===== src/rtl/led_matrix_scanner.sv =====
// led_matrix_scanner: row-multiplexed LED matrix driver with a ping-pong
// frame store, blanking dead time between rows and frame-boundary swap.
module led_matrix_scanner #(
   parameter int ROWS           = 8,
   parameter int COLS           = 8,
   parameter int DWELL          = 1000,
   parameter int BLANK          = 16,
   parameter int ROW_ACTIVE_LOW = 1,
   parameter int COL_ACTIVE_LOW = 0,
   localparam int RW = (ROWS > 1) ? $clog2(ROWS) : 1
) (
   input  logic            clk,
   input  logic            reset,
   input  logic            wr_en,
   input  logic [RW-1:0]   wr_row,
   input  logic [COLS-1:0] wr_data,
   input  logic            swap_req,
   output logic            swap_done,
   output logic            frame_start,
   output logic [ROWS-1:0] row_out,
   output logic [COLS-1:0] col_out
);

   localparam int MAXC = (DWELL > BLANK) ? DWELL : BLANK;
   localparam int CW   = (MAXC > 1) ? $clog2(MAXC) : 1;

   localparam logic [CW-1:0] DWELL_LD = CW'(DWELL - 1);
   localparam logic [CW-1:0] BLANK_LD = CW'(BLANK - 1);
   localparam logic [RW-1:0] LAST_ROW = RW'(ROWS - 1);
   localparam logic [RW:0]   ROWS_W   = (RW + 1)'(ROWS);

   localparam logic RI = (ROW_ACTIVE_LOW != 0);
   localparam logic CI = (COL_ACTIVE_LOW != 0);
   localparam logic [ROWS-1:0] ROW_OFF = {ROWS{RI}};
   localparam logic [COLS-1:0] COL_OFF = {COLS{CI}};

   typedef enum logic {
      ST_BLANK = 1'b0,
      ST_DRIVE = 1'b1
   } state_e;

   state_e                      state_q, state_d;
   logic [RW-1:0]               row_q, row_d;
   logic [CW-1:0]               cnt_q, cnt_d;
   logic                        sel_q, sel_d;
   logic                        pend_q, pend_d;
   logic [ROWS-1:0][COLS-1:0]   bank_a_q, bank_a_d;
   logic [ROWS-1:0][COLS-1:0]   bank_b_q, bank_b_d;
   logic [ROWS-1:0]             row_out_q, row_out_d;
   logic [COLS-1:0]             col_out_q, col_out_d;
   logic                        swap_done_q, swap_done_d;
   logic                        frame_start_q, frame_start_d;
   logic [ROWS-1:0]             row_hot;
   logic [COLS-1:0]             front_row;
   logic                        wr_ok;

   // scan sequencing: dwell/blank timing, row advance, frame-boundary swap
   always_comb begin
      state_d       = state_q;
      row_d         = row_q;
      cnt_d         = cnt_q - 1'b1;
      sel_d         = sel_q;
      pend_d        = pend_q | swap_req;
      swap_done_d   = 1'b0;
      frame_start_d = 1'b0;
      if (cnt_q == '0) begin
         unique case (state_q)
            ST_BLANK: begin
               state_d = ST_DRIVE;
               cnt_d   = DWELL_LD;
            end
            ST_DRIVE: begin
               state_d = ST_BLANK;
               cnt_d   = BLANK_LD;
               if (row_q == LAST_ROW) begin
                  row_d         = '0;
                  frame_start_d = 1'b1;
                  if (pend_q) begin
                     sel_d       = ~sel_q;
                     pend_d      = swap_req;
                     swap_done_d = 1'b1;
                  end
               end else begin
                  row_d = row_q + 1'b1;
               end
            end
            default: begin
               state_d = ST_BLANK;
               cnt_d   = BLANK_LD;
            end
         endcase
      end
   end

   // host writes always target the bank that is currently in the back
   always_comb begin
      bank_a_d = bank_a_q;
      bank_b_d = bank_b_q;
      wr_ok    = wr_en && ({1'b0, wr_row} < ROWS_W);
      if (wr_ok) begin
         if (sel_q) begin
            bank_a_d[wr_row] = wr_data;
         end else begin
            bank_b_d[wr_row] = wr_data;
         end
      end
   end

   // pin levels follow the next state so they switch with the state itself
   always_comb begin
      row_hot        = '0;
      row_hot[row_d] = 1'b1;
      front_row      = sel_d ? bank_b_q[row_d] : bank_a_q[row_d];
      row_out_d      = ROW_OFF;
      col_out_d      = COL_OFF;
      if (state_d == ST_DRIVE) begin
         row_out_d = RI ? ~row_hot : row_hot;
         col_out_d = CI ? ~front_row : front_row;
      end
   end

   // state, frame store and registered pins
   always_ff @(posedge clk or posedge reset) begin
      if (reset) begin
         state_q       <= ST_BLANK;
         row_q         <= '0;
         cnt_q         <= BLANK_LD;
         sel_q         <= 1'b0;
         pend_q        <= 1'b0;
         bank_a_q      <= '0;
         bank_b_q      <= '0;
         row_out_q     <= ROW_OFF;
         col_out_q     <= COL_OFF;
         swap_done_q   <= 1'b0;
         frame_start_q <= 1'b0;
      end else begin
         state_q       <= state_d;
         row_q         <= row_d;
         cnt_q         <= cnt_d;
         sel_q         <= sel_d;
         pend_q        <= pend_d;
         bank_a_q      <= bank_a_d;
         bank_b_q      <= bank_b_d;
         row_out_q     <= row_out_d;
         col_out_q     <= col_out_d;
         swap_done_q   <= swap_done_d;
         frame_start_q <= frame_start_d;
      end
   end

   assign row_out     = row_out_q;
   assign col_out     = col_out_q;
   assign swap_done   = swap_done_q;
   assign frame_start = frame_start_q;

endmodule


===== config.mk =====
export PLATFORM = asap7
export DESIGN_NAME = led_matrix_scanner
export DESIGN_NICKNAME = d
export VERILOG_FILES = /design/src/rtl/led_matrix_scanner.sv
export SDC_FILE = /design/constraint.sdc
export NUM_CORES = 1
export LEC_CHECK = 0
export ABC_CLOCK_PERIOD_IN_PS = 933
export CAP_MARGIN = 10
export CORE_ASPECT_RATIO = 0.75
export CORE_MARGIN = 2
export CORE_UTILIZATION = 30
export CORNER = BC
export DETAILED_ROUTE_END_ITERATION = 7
export DONT_BUFFER_PORTS = 1
export GPL_TIMING_DRIVEN = 0
export PLACE_DENSITY = 0.43
export SLEW_MARGIN = 40
export SYNTH_ARGS = -nofsm -noshare
export SYNTH_HDL_FRONTEND = slang
export SYNTH_SLANG_ARGS = --single-unit

===== constraint.sdc =====
# times in ps, capacitances in fF
create_clock -name clk -period 933 [get_ports clk]
set_input_delay 46.65 -clock clk [delete_from_list [all_inputs] [get_ports clk]]
set_output_delay 46.65 -clock clk [all_outputs]
set_load 0.5 [all_outputs]

==> results of run 1 <==
-- timing repair --
item                                   4_1_cts  5_1_grt
endpoints found under the hold margin       68        0
hold buffers                                12        0
gates resized for setup                      0        0
-- sequential cells by signal, indices dropped and copies added, names as in the netlist --
| name | count |
|---|---|
| col_out | 8 |
| swap_done | 1 |
| state_q | 1 |
| bank_a_q | 64 |
| cnt_q | 10 |
| row_q | 3 |
| sel_q | 1 |
| bank_b_q | 64 |
| pend_q | 1 |
| frame_start | 1 |
| row_out | 8 |
-- critical path, stage by stage, from the launching register on --
cell	delay, ps
DFFASRHQNx1	49
AND4x1	26
BUFx4f	18
AND5x2	37
XNOR2x2	37
INVx3	11
BUFx6f	18
BUFx4f	22
NAND2x1	7
AO32x1	23
OR4x1	28
OA211x2	29
-- power groups by stage --
stage               Clock [mW]  Sequential [mW]  Combinational, mW
finish                   0.315            0.270             0.0831
CTS                      0.320            0.270             0.0832
floorplan                    0            0.277             0.0700
global placement             0            0.281             0.0768
detailed placement           0            0.275             0.0800
global route             0.328            0.271             0.0876
-- Yosys cell counts --
library cell	number	area share, %
AND4x1	4	0.34
BUFx4f	4	0.39
AO32x1	6	0.58
AO21x1	20	1.4
OR2x2	4	0.29
AND2x4	1	0.12
DFFASRHQNx1	162	51
BUFx2	49	3.0
OR3x1	23	1.7
OA221x2	2	0.39
INVx2	2	0.097
NOR2x1	3	0.22
INVx4	1	0.072
OAI21x1	7	0.68
AND3x1	14	1.0
OA21x2	143	12
INVx1	73	2.6
XNOR2x2	7	0.93
OA211x2	44	4.2
TIEHIx1	1	0.036
AND5x1	1	0.097
OR4x1	17	1.4
NAND2x1	180	13
BUFx6f	3	0.36
INVx3	1	0.060
NAND2x2	2	0.24
AND5x2	1	0.24
AOI21x1	9	0.87
AND2x2	18	1.3
AO221x1	3	0.36
AOI211x1	2	0.29
OR5x1	3	0.29
AO21x2	1	0.085
BUFx3	4	0.29
-- cell usage in the layout (no fill, tap or decap), types with 14 or more instances in the layout --
cell type | Yosys | final
OA21x2 | 143 | 143
TIEHIx1 | 1 | 162
OR3x1 | 23 | 23
AND3x1 | 14 | 14
AND2x2 | 18 | 18
AO21x1 | 20 | 20
OA211x2 | 44 | 44
DFFASRHQNx1 | 162 | 162
BUFx2 | 49 | 65
OR4x1 | 17 | 17
NAND2x1 | 180 | 180
BUFx16f | 0 | 21
INVx1 | 73 | 72
-- cells by family (layout without fill, tap and decap cells) --
kind of cell              Yosys count  in the layout  share of synthesized area (%)
AOI/OAI and AO/OA                 237            237                          21.03
xor gates and xnor gates            7              7                         0.9295
buffers and inverters             137            186                          6.869
DFF                               162            162                          50.85
other                               1            162                        0.03621
and+or+nand+nor                   271            271                          20.29
-- cell type report --
class                   instances  area (µm²)  share of cell area, %
tie cells                     162       7.086                  5.026
clock inverters                 7      0.5686                 0.4033
clock buffers                  25       6.415                  4.550
inverters                      77       3.499                  2.482
multi-input cells             515       51.03                  36.19
repair buffers                 17       2.479                  1.758
well taps                     126       3.674                  2.606
flip-flops and latches        162       61.41                  43.56
plain buffers                  60       4.826                  3.423
-- how the worst max path moves through the flow --
stage	end	slack, ps	cells past startpoint
floorplan	cnt_q[0]$_DFF_PP1_	453	1
global placement	cnt_q[0]$_DFF_PP1_	319	1
detailed placement	col_out[6]$_DFF_PP0_	616	11
CTS	col_out[6]$_DFF_PP0_	611	11
global route	col_out[6]$_DFF_PP0_	601	11
finish	col_out[6]$_DFF_PP0_	609	11
-- through the flow --
step,total power [mW],instances
after floorplan,0.3468,976
after global placement,0.3579,1102
after detailed placement,0.3547,1107
after CTS,0.6729,1151
after global routing,0.6868,1151
final,0.6682,1151
-- layer usage --
| layer | vias up | wire, µm |
|---|---|---|
| M1 | 2949 | - |
| M2 | 4926 | 1572 |
| M3 | 324 | 1507 |
| M4 | 47 | 250 |
| M5 | 0 | 72 |
| M6 | 0 | 0 |
| M7 | - | 0 |
==> impl_metrics.toml, run 1 <==
[run_status]
status = "finished clean"

[cts]
clkLatencyLatePin_ps = 63
clk_pin_slew_worst_paths_ps = 11
cts_sinks = 162
cts_buffers = 17
htree_levels = 4
cts-root-buf = "BUFx8"
cts_setup_buffers = 0
clock_path_buffers = 2
cts_tree = "done"

[floorplan]
io_pins = 33
core_um2 = 393.1
rows = 63
die_h_um = 21.38
die_w_um = 27.17
die_area_um2 = 580.8
start_util_pct = 30.72

[power_and_ir_drop]
swShare_pct = 26.04
power_frac_comb_pct = 12.4
power.density_nw_per_um2 = 4739
switching_power_mw = 0.1740
p_int_mw = 0.4941
p_seq_share_pct = 40.4
p_leak_nw = 83.05
clkPwrFrac_pct = 47.2
ir_drop_uv = 1439

[setup_path]
required_ps = 986
r2r_cells = 11
start_kind = "flop"
r2r_slack_ps = 609
startpoint = "cnt_q[0]$_DFF_PP1_"
critical_path_class = "flop to flop"
r2r_end = "col_out[6]$_DFF_PP0_"
cp-end-kind = "flop"
path_max_fanout = 10
arrival_ps = 377
reg2reg_from = "cnt_q[0]$_DFF_PP1_"

[global_routing]
grt_pass1_wl_um = 4867
m2_usage_pct = 18.30
m3_usage_pct = 12.77
grt_util_m4_pct = 2.407
grt_pass1_vias = 7261
grt.total_usage_pct = 7.130
grt_max_degree = 33
top_usage_layer = "M2"
grt_overflow = 0

[layout]
layout.nets = 1027
area_growth_pct = 16.73
final_area_um2 = 141.0
final_core_util_pct = 35.86
nFillCells = 1926
antenna_cells = 0
drive_above_1_share_pct = 32.88

[drt]
antenna_left = 0
remaining_drc_errors = 0
drt-total-wl_um = 3402
wl_per_cell_um = 2.956
dr.first_iter.drc_count = 215
routed_via_density = 7.164
first_pass_iters = 4
vias = 8246

[placed_design]
hpwl_um = 2400
portBuffers = 0
place_congestion = 0.5795
placed_cell_area_um2 = 133.1
place_ws_ps = 615.6

[sta]
max_clock_freq_mhz = 3091
finalCriticalPeriod_ps = 323.5
max-slew-margin-rel_pct = 77.34
whs_ps = 3.548
fin_setup_tns_ps = 0
fin_crit_sh_pct = 34.67
worstMarginPinSlew_ps = 72.51
report.final.setup_viol = 0
finalMaxSlewViolations = 0
fin_skew_ps = 5.332
rsz0062_at_grt = "false"
finalHoldViolations = 0
setup_slack_ps = 609.5

[logic_synthesis]
ys_seq_area_share_pct = 50.85
ys_types = 34
ys_ff_latch = 162
netlist_area_um2 = 120.8
synth_area_per_cell_um2 = 0.1482
ys_warn_count = 1
syn_inst = 815

[worst_hold_path]
min_path_type = "primary input to asynchronous set/reset pin"

[run]
cap_violations = 0
Power figures use the tool's default switching activity.
==> inputs of run 2 (changes only) <==
--- a/config.mk
+++ b/config.mk
@@ -5,7 +5,7 @@
 export SDC_FILE = /design/constraint.sdc
 export NUM_CORES = 1
 export LEC_CHECK = 0
-export ABC_CLOCK_PERIOD_IN_PS = 933
+export ABC_CLOCK_PERIOD_IN_PS = 266
 export CAP_MARGIN = 10
 export CORE_ASPECT_RATIO = 0.75
 export CORE_MARGIN = 2
@@ -14,7 +14,7 @@
 export DETAILED_ROUTE_END_ITERATION = 7
 export DONT_BUFFER_PORTS = 1
 export GPL_TIMING_DRIVEN = 0
-export PLACE_DENSITY = 0.43
+export PLACE_DENSITY = 0.45
 export SLEW_MARGIN = 40
 export SYNTH_ARGS = -nofsm -noshare
 export SYNTH_HDL_FRONTEND = slang
==> constraint.sdc (replaced) <==
# times in ps, capacitances in fF
create_clock -name clk -period 266 [get_ports clk]
set_input_delay 13.3 -clock clk [delete_from_list [all_inputs] [get_ports clk]]
set_output_delay 13.3 -clock clk [all_outputs]
set_load 0.5 [all_outputs]
==> run 2 against run 1 <==
Against the previous run: the run now ends with setup timing unresolved; non-clock buffer count is 59 higher; register-to-register slack worse by 640 ps; clock-buffer cell count is 2 lower; critical path type unchanged; largest cell class unchanged; largest power group unchanged.
==> impl_metrics.toml, run 2 (synthesized netlist as in run 1, its figures left out) <==
[setup_path]
cp-end-kind = "flop"
path_max_fanout = 5
start_kind = "flop"
r2r_slack_ps = -34
arrival_ps = 352
required_ps = 318
critical_path_class = "flop to flop"

[global_routing]
grt_max_degree = 68
grt_pass1_wl_um = 4965
grt.total_usage_pct = 7.175
grt_overflow = 0
grt_pass1_vias = 7663

[power_and_ir_drop]
p_leak_nw = 89.71
switching_power_mw = 0.6082
power_frac_comb_pct = 12.9
ir_drop_uv = 6427
power_mw = 2.326
swShare_pct = 26.15
p_int_mw = 1.718
power.density_nw_per_um2 = 15900
clkPwrFrac_pct = 46.4
p_seq_share_pct = 40.7

[sta]
finalCriticalPeriod_ps = 300.0
finalMaxSlewViolations = 0
max_clock_freq_mhz = 3334
rsz0062_at_grt = "true"
max-slew-margin-rel_pct = 56.15
setup_slack_ps = -33.98
worstMarginPinSlew_ps = 140.3
fin_skew_ps = 6.477
finalHoldViolations = 0
fin_crit_sh_pct = 112.8
report.final.setup_viol = 8
whs_ps = 2.924

[cts]
cts_tree = "done"
clock_path_buffers = 2
clk_pin_slew_worst_paths_ps = 11
cts_sinks = 162
htree_levels = 4
clkLatencyLatePin_ps = 62
cts_buffers = 17
cts-root-buf = "BUFx8"

[layout]
final_common_cell = "NAND2x1"
final_cells = 1209
largestRegisters = "bank_a_q (64), bank_b_q (64), cnt_q (10)"
drive_above_1_share_pct = 36.75
area_growth_pct = 21.10
nFillCells = 2017
layout.nets = 1086
final_core_util_pct = 37.21
antenna_cells = 0
final_cell_mix = "180 x NAND2x1, 162 x DFFASRHQNx1, 162 x TIEHIx1"

[placed_design]
dpl.cell_count = 1104
place_ws_ps = -44.09
hpwl_um = 2320
place_congestion = 0.5763
portBuffers = 0

[floorplan]
die_w_um = 27.17
rows = 63
core_um2 = 393.1
die_area_um2 = 580.8
io_pins = 33
die_h_um = 21.38
start_util_pct = 30.72

[drt]
routed_via_density = 7.174
remaining_drc_errors = 0
vias = 8673
wl_per_cell_um = 2.840
antenna_left = 0
first_pass_iters = 4
dr.first_iter.drc_count = 237
drt-total-wl_um = 3434

[worst_hold_path]
min_path_type = "primary input to flop"

[run_status]
violations = "setup timing"
status = "complete, but fails checks"

[run]
cap_violations = 0
[run 2: power groups by stage]
stage	clock (mW)	combinational, mW	sequential, mW
2_1_floorplan	0	0.245	0.962
3_3_place_gp	0	0.270	0.974
3_5_place_dp	0	0.274	0.963
4_1_cts	1.10	0.296	0.948
5_1_grt	1.12	0.316	0.951
6_report	1.08	0.299	0.948
[run 2: layer usage]
| metal | up-vias | global-route usage (%) | routed length (µm) |
|---|---|---|---|
| M1 | 3066 | - | - |
| M2 | 5162 | 17.68 | 1498 |
| M3 | 410 | 13.26 | 1559 |
| M4 | 35 | 3.079 | 333 |
| M5 | 0 | 1.168 | 43 |
| M6 | 0 | 0 | 0 |
| M7 | - | 0 | 0 |
[run 2: cell type report]
| cell class | count | area, µm² | share of cell area [%] |
|---|---|---|---|
| multi-input combinational | 515 | 51.23 | 35.03 |
| sequential | 162 | 61.41 | 41.99 |
| clock inverter | 8 | 0.6269 | 0.4286 |
| tie | 162 | 7.086 | 4.844 |
| inverter | 77 | 3.572 | 2.442 |
| buffer | 60 | 5.482 | 3.748 |
| clock buffer | 23 | 6.167 | 4.216 |
| timing repair buffer | 76 | 7.013 | 4.795 |
| tap | 126 | 3.674 | 2.512 |
[run 2: worst paths after layout]
check,cells after the start,start,to
max,10,cnt_q[5]$_DFF_PP0_,col_out[5]$_DFF_PP0_
min,4,wr_data[3],bank_a_q[51]$_DFFE_PP0P_
max reg2reg,10,cnt_q[5]$_DFF_PP0_,col_out[5]$_DFF_PP0_
min reg2reg,1,cnt_q[9]$_DFF_PP0_,cnt_q[9]$_DFF_PP0_
max in group asynchronous,7,reset,cnt_q[0]$_DFF_PP1_
min in group asynchronous,6,reset,bank_a_q[0]$_DFFE_PP0P_
[run 2: critical path: stages (launching register included)]
cell         delay, ps
DFFASRHQNx1         46
AND4x2              35
AND5x2              35
XNOR2x2             35
INVx3               13
BUFx6f              17
NAND2x1              6
OA211x2             26
OA21x2              19
OR4x1               25
OA211x2             28
[run 2: repair_timing]
item	in CTS	in global routing
gates cloned	1	0
endpoints found under the setup margin	10	12
gates resized for setup	18	6
hold buffers	47	0
setup buffers	21	3
pin swaps	12	9
endpoints found under the hold margin	291	0
[run 2: per-stage QoR]
step / cell area (µm²) / TNS, ps
2_1_floorplan: 127.9 / -75.94
4_1_cts: 145.1 / -216.7
3_3_place_gp: 131.6 / -731.1
3_5_place_dp: 132.3 / -307.6
5_1_grt: 146.3 / -294.2
6_report: 146.3 / -232.6
==> inputs of run 3 (changes only) <==
--- a/config.mk
+++ b/config.mk
@@ -6,13 +6,13 @@
 export NUM_CORES = 1
 export LEC_CHECK = 0
 export ABC_CLOCK_PERIOD_IN_PS = 266
+export BUFFER_PORTS_ARGS = -buffer_cell BUFx2_ASAP7_75t_R
 export CAP_MARGIN = 10
 export CORE_ASPECT_RATIO = 0.75
 export CORE_MARGIN = 2
 export CORE_UTILIZATION = 30
 export CORNER = BC
 export DETAILED_ROUTE_END_ITERATION = 7
-export DONT_BUFFER_PORTS = 1
 export GPL_TIMING_DRIVEN = 0
 export PLACE_DENSITY = 0.45
 export SLEW_MARGIN = 40
==> run 3 against run 2 <==
Against the previous run: the flow still finishes with violations (setup timing); non-clock buffer count rose by 11; combinational power is essentially flat; largest power group unchanged; wire length is 0.17% lower.
==> impl_metrics.toml, run 3 (synthesized netlist as in run 1, its figures left out) <==
[floorplan]
die_area_um2 = 580.8
die_h_um = 21.38
io_pins = 33
die_w_um = 27.17
start_util_pct = 30.72
rows = 63
core_um2 = 393.1

[cts]
cts_sinks = 162
htree_levels = 4
clock_path_buffers = 2
clkLatencyLatePin_ps = 63
clk_pin_slew_worst_paths_ps = 12
cts_tree = "done"
cts-root-buf = "BUFx8"
cts_buffers = 17

[setup_path]
startpoint = "cnt_q[7]$_DFF_PP0_"
cpPeakStageDelay_ps = 45
crit_chain = "AND4x2, AND5x2, XNOR2x2, BUFx3, BUFx6f, AND2x4, OA211x2, OR4x1, OA211x2"
r2r_end = "col_out[5]$_DFF_PP0_"
path_max_fanout = 10
r2r_slack_ps = -31
cpLargestDelayFamily = "simple AND/OR/NAND/NOR gates"
critical_path_class = "flop to flop"
start_kind = "flop"
required_ps = 319
r2r_cells = 9
cp_slowest_cell = "DFFASRHQNx1"
cp.depth = 9
reg2reg_from = "cnt_q[7]$_DFF_PP0_"
arrival_ps = 351
critPathMostFrequentCell = "OA211x2"
critPathCapture = "col_out[5]$_DFF_PP0_"
cp-end-kind = "flop"
worst-path-buf-inv = 2

[drt]
first_pass_iters = 4
antenna_left = 0
remaining_drc_errors = 0
vias = 8770
dr.first_iter.drc_count = 216
drt-total-wl_um = 3428
wl_per_cell_um = 2.808
routed_via_density = 7.183

[sta]
fin_setup_tns_ps = -213.0
rsz0062_at_grt = "true"
finalMaxSlewViolations = 0
setup_slack_ps = -31.20
max_clock_freq_mhz = 3365
fin_skew_ps = 7.208
finalCriticalPeriod_ps = 297.2
max-slew-margin-rel_pct = 51.11
worstMarginPinSlew_ps = 156.5
whs_ps = 0.8642
fin_crit_sh_pct = 111.7
report.final.setup_viol = 8
finalHoldViolations = 0

[layout]
final_common_cell = "NAND2x1"
layout.nets = 1098
final_core_util_pct = 37.65
drive_above_1_share_pct = 37.44
area_growth_pct = 22.55
antenna_cells = 0
final_cell_mix = "179 x NAND2x1, 162 x DFFASRHQNx1, 162 x TIEHIx1"
largestRegisters = "bank_a_q (64), bank_b_q (64), cnt_q (10)"

[global_routing]
grt_overflow = 0
grt_max_degree = 55
grt.total_usage_pct = 7.148
grt_pass1_wl_um = 4925
grt_pass1_vias = 7610

[run]
cap_violations = 0

[run_status]
violations = "setup timing"
status = "complete, but fails checks"

[power_and_ir_drop]
p_leak_nw = 92.29
ir_drop_uv = 5228
power.density_nw_per_um2 = 16320

[worst_hold_path]
min_path_type = "primary input to flop"
min_from = "wr_data[0]"

[placed_design]
place_ws_ps = -43.28
portBuffers = 31
hpwl_um = 2345
place_congestion = 0.5771
run 3: cell type report:
type	count	area, µm²
fillers	1967	245.1
flip-flops and latches	162	61.41
multi-input cells	516	51.44
repair buffers	88	8.048
tie cells	162	7.086
clock buffers	26	7.028
plain buffers	59	5.351
well taps	126	3.674
inverters	77	3.558
clock inverters	5	0.4228
run 3: what timing repair did:
action | CTS | global route
gates resized for setup | 23 | 6
setup endpoints to repair | 8 | 9
pin swaps | 14 | 10
cloned | 1 | 0
setup buffers | 22 | 7
endpoints found under the hold margin | 157 | 0
hold buffers | 25 | 0
run 3: stage by stage:
| step | area, µm² | std cells | total power, mW |
|---|---|---|---|
| floorplan | 127.9 | 976 | 1.208 |
| finish | 148.0 | 1221 | 2.416 |
| global route | 148.0 | 1221 | 2.481 |
| CTS | 147.2 | 1215 | 2.431 |
| detailed placement | 134.8 | 1136 | 1.252 |
| global placement | 133.8 | 1133 | 1.256 |
run 3: per-layer routing:
metal	wire length (µm)	vias up	global-route usage, %
M1	-	3091	-
M2	1547	5244	18.19
M3	1542	388	12.94
M4	276	45	2.334
M5	62	2	1.615
M6	0	0	0
M7	0	-	0
run 3: worst min-delay path by stage:
| stage | slack, ps | endpoint | cells after the start |
|---|---|---|---|
| finish | 0.9 | bank_b_q[8]$_DFFE_PP0P_ | 4 |
| global route | 1 | bank_b_q[0]$_DFFE_PP0P_ | 4 |
| CTS | 0.2 | bank_a_q[56]$_DFFE_PP0P_ | 4 |
| detailed placement | 26 | bank_a_q[19]$_DFFE_PP0P_ | 2 |
| global placement | 27 | pend_q$_DFF_PP0_ | 2 |
| floorplan | 15 | pend_q$_DFF_PP0_ | 1 |
run 3: worst reg2reg max path: stages (launching register included):
cell,delay [ps]
DFFASRHQNx1,45
AND4x2,36
AND5x2,35
XNOR2x2,34
BUFx3,21
BUFx6f,18
AND2x4,19
OA211x2,26
OR4x1,26
OA211x2,28
run 3: power by group:
part           switching [mW]  total (mW)  leakage, nW  internal, mW
registers              0.0601       0.948         20.3         0.888
clock network           0.408        1.17         7.29         0.762
logic                   0.140       0.299         64.7         0.158
total                   0.608        2.42         92.3          1.81
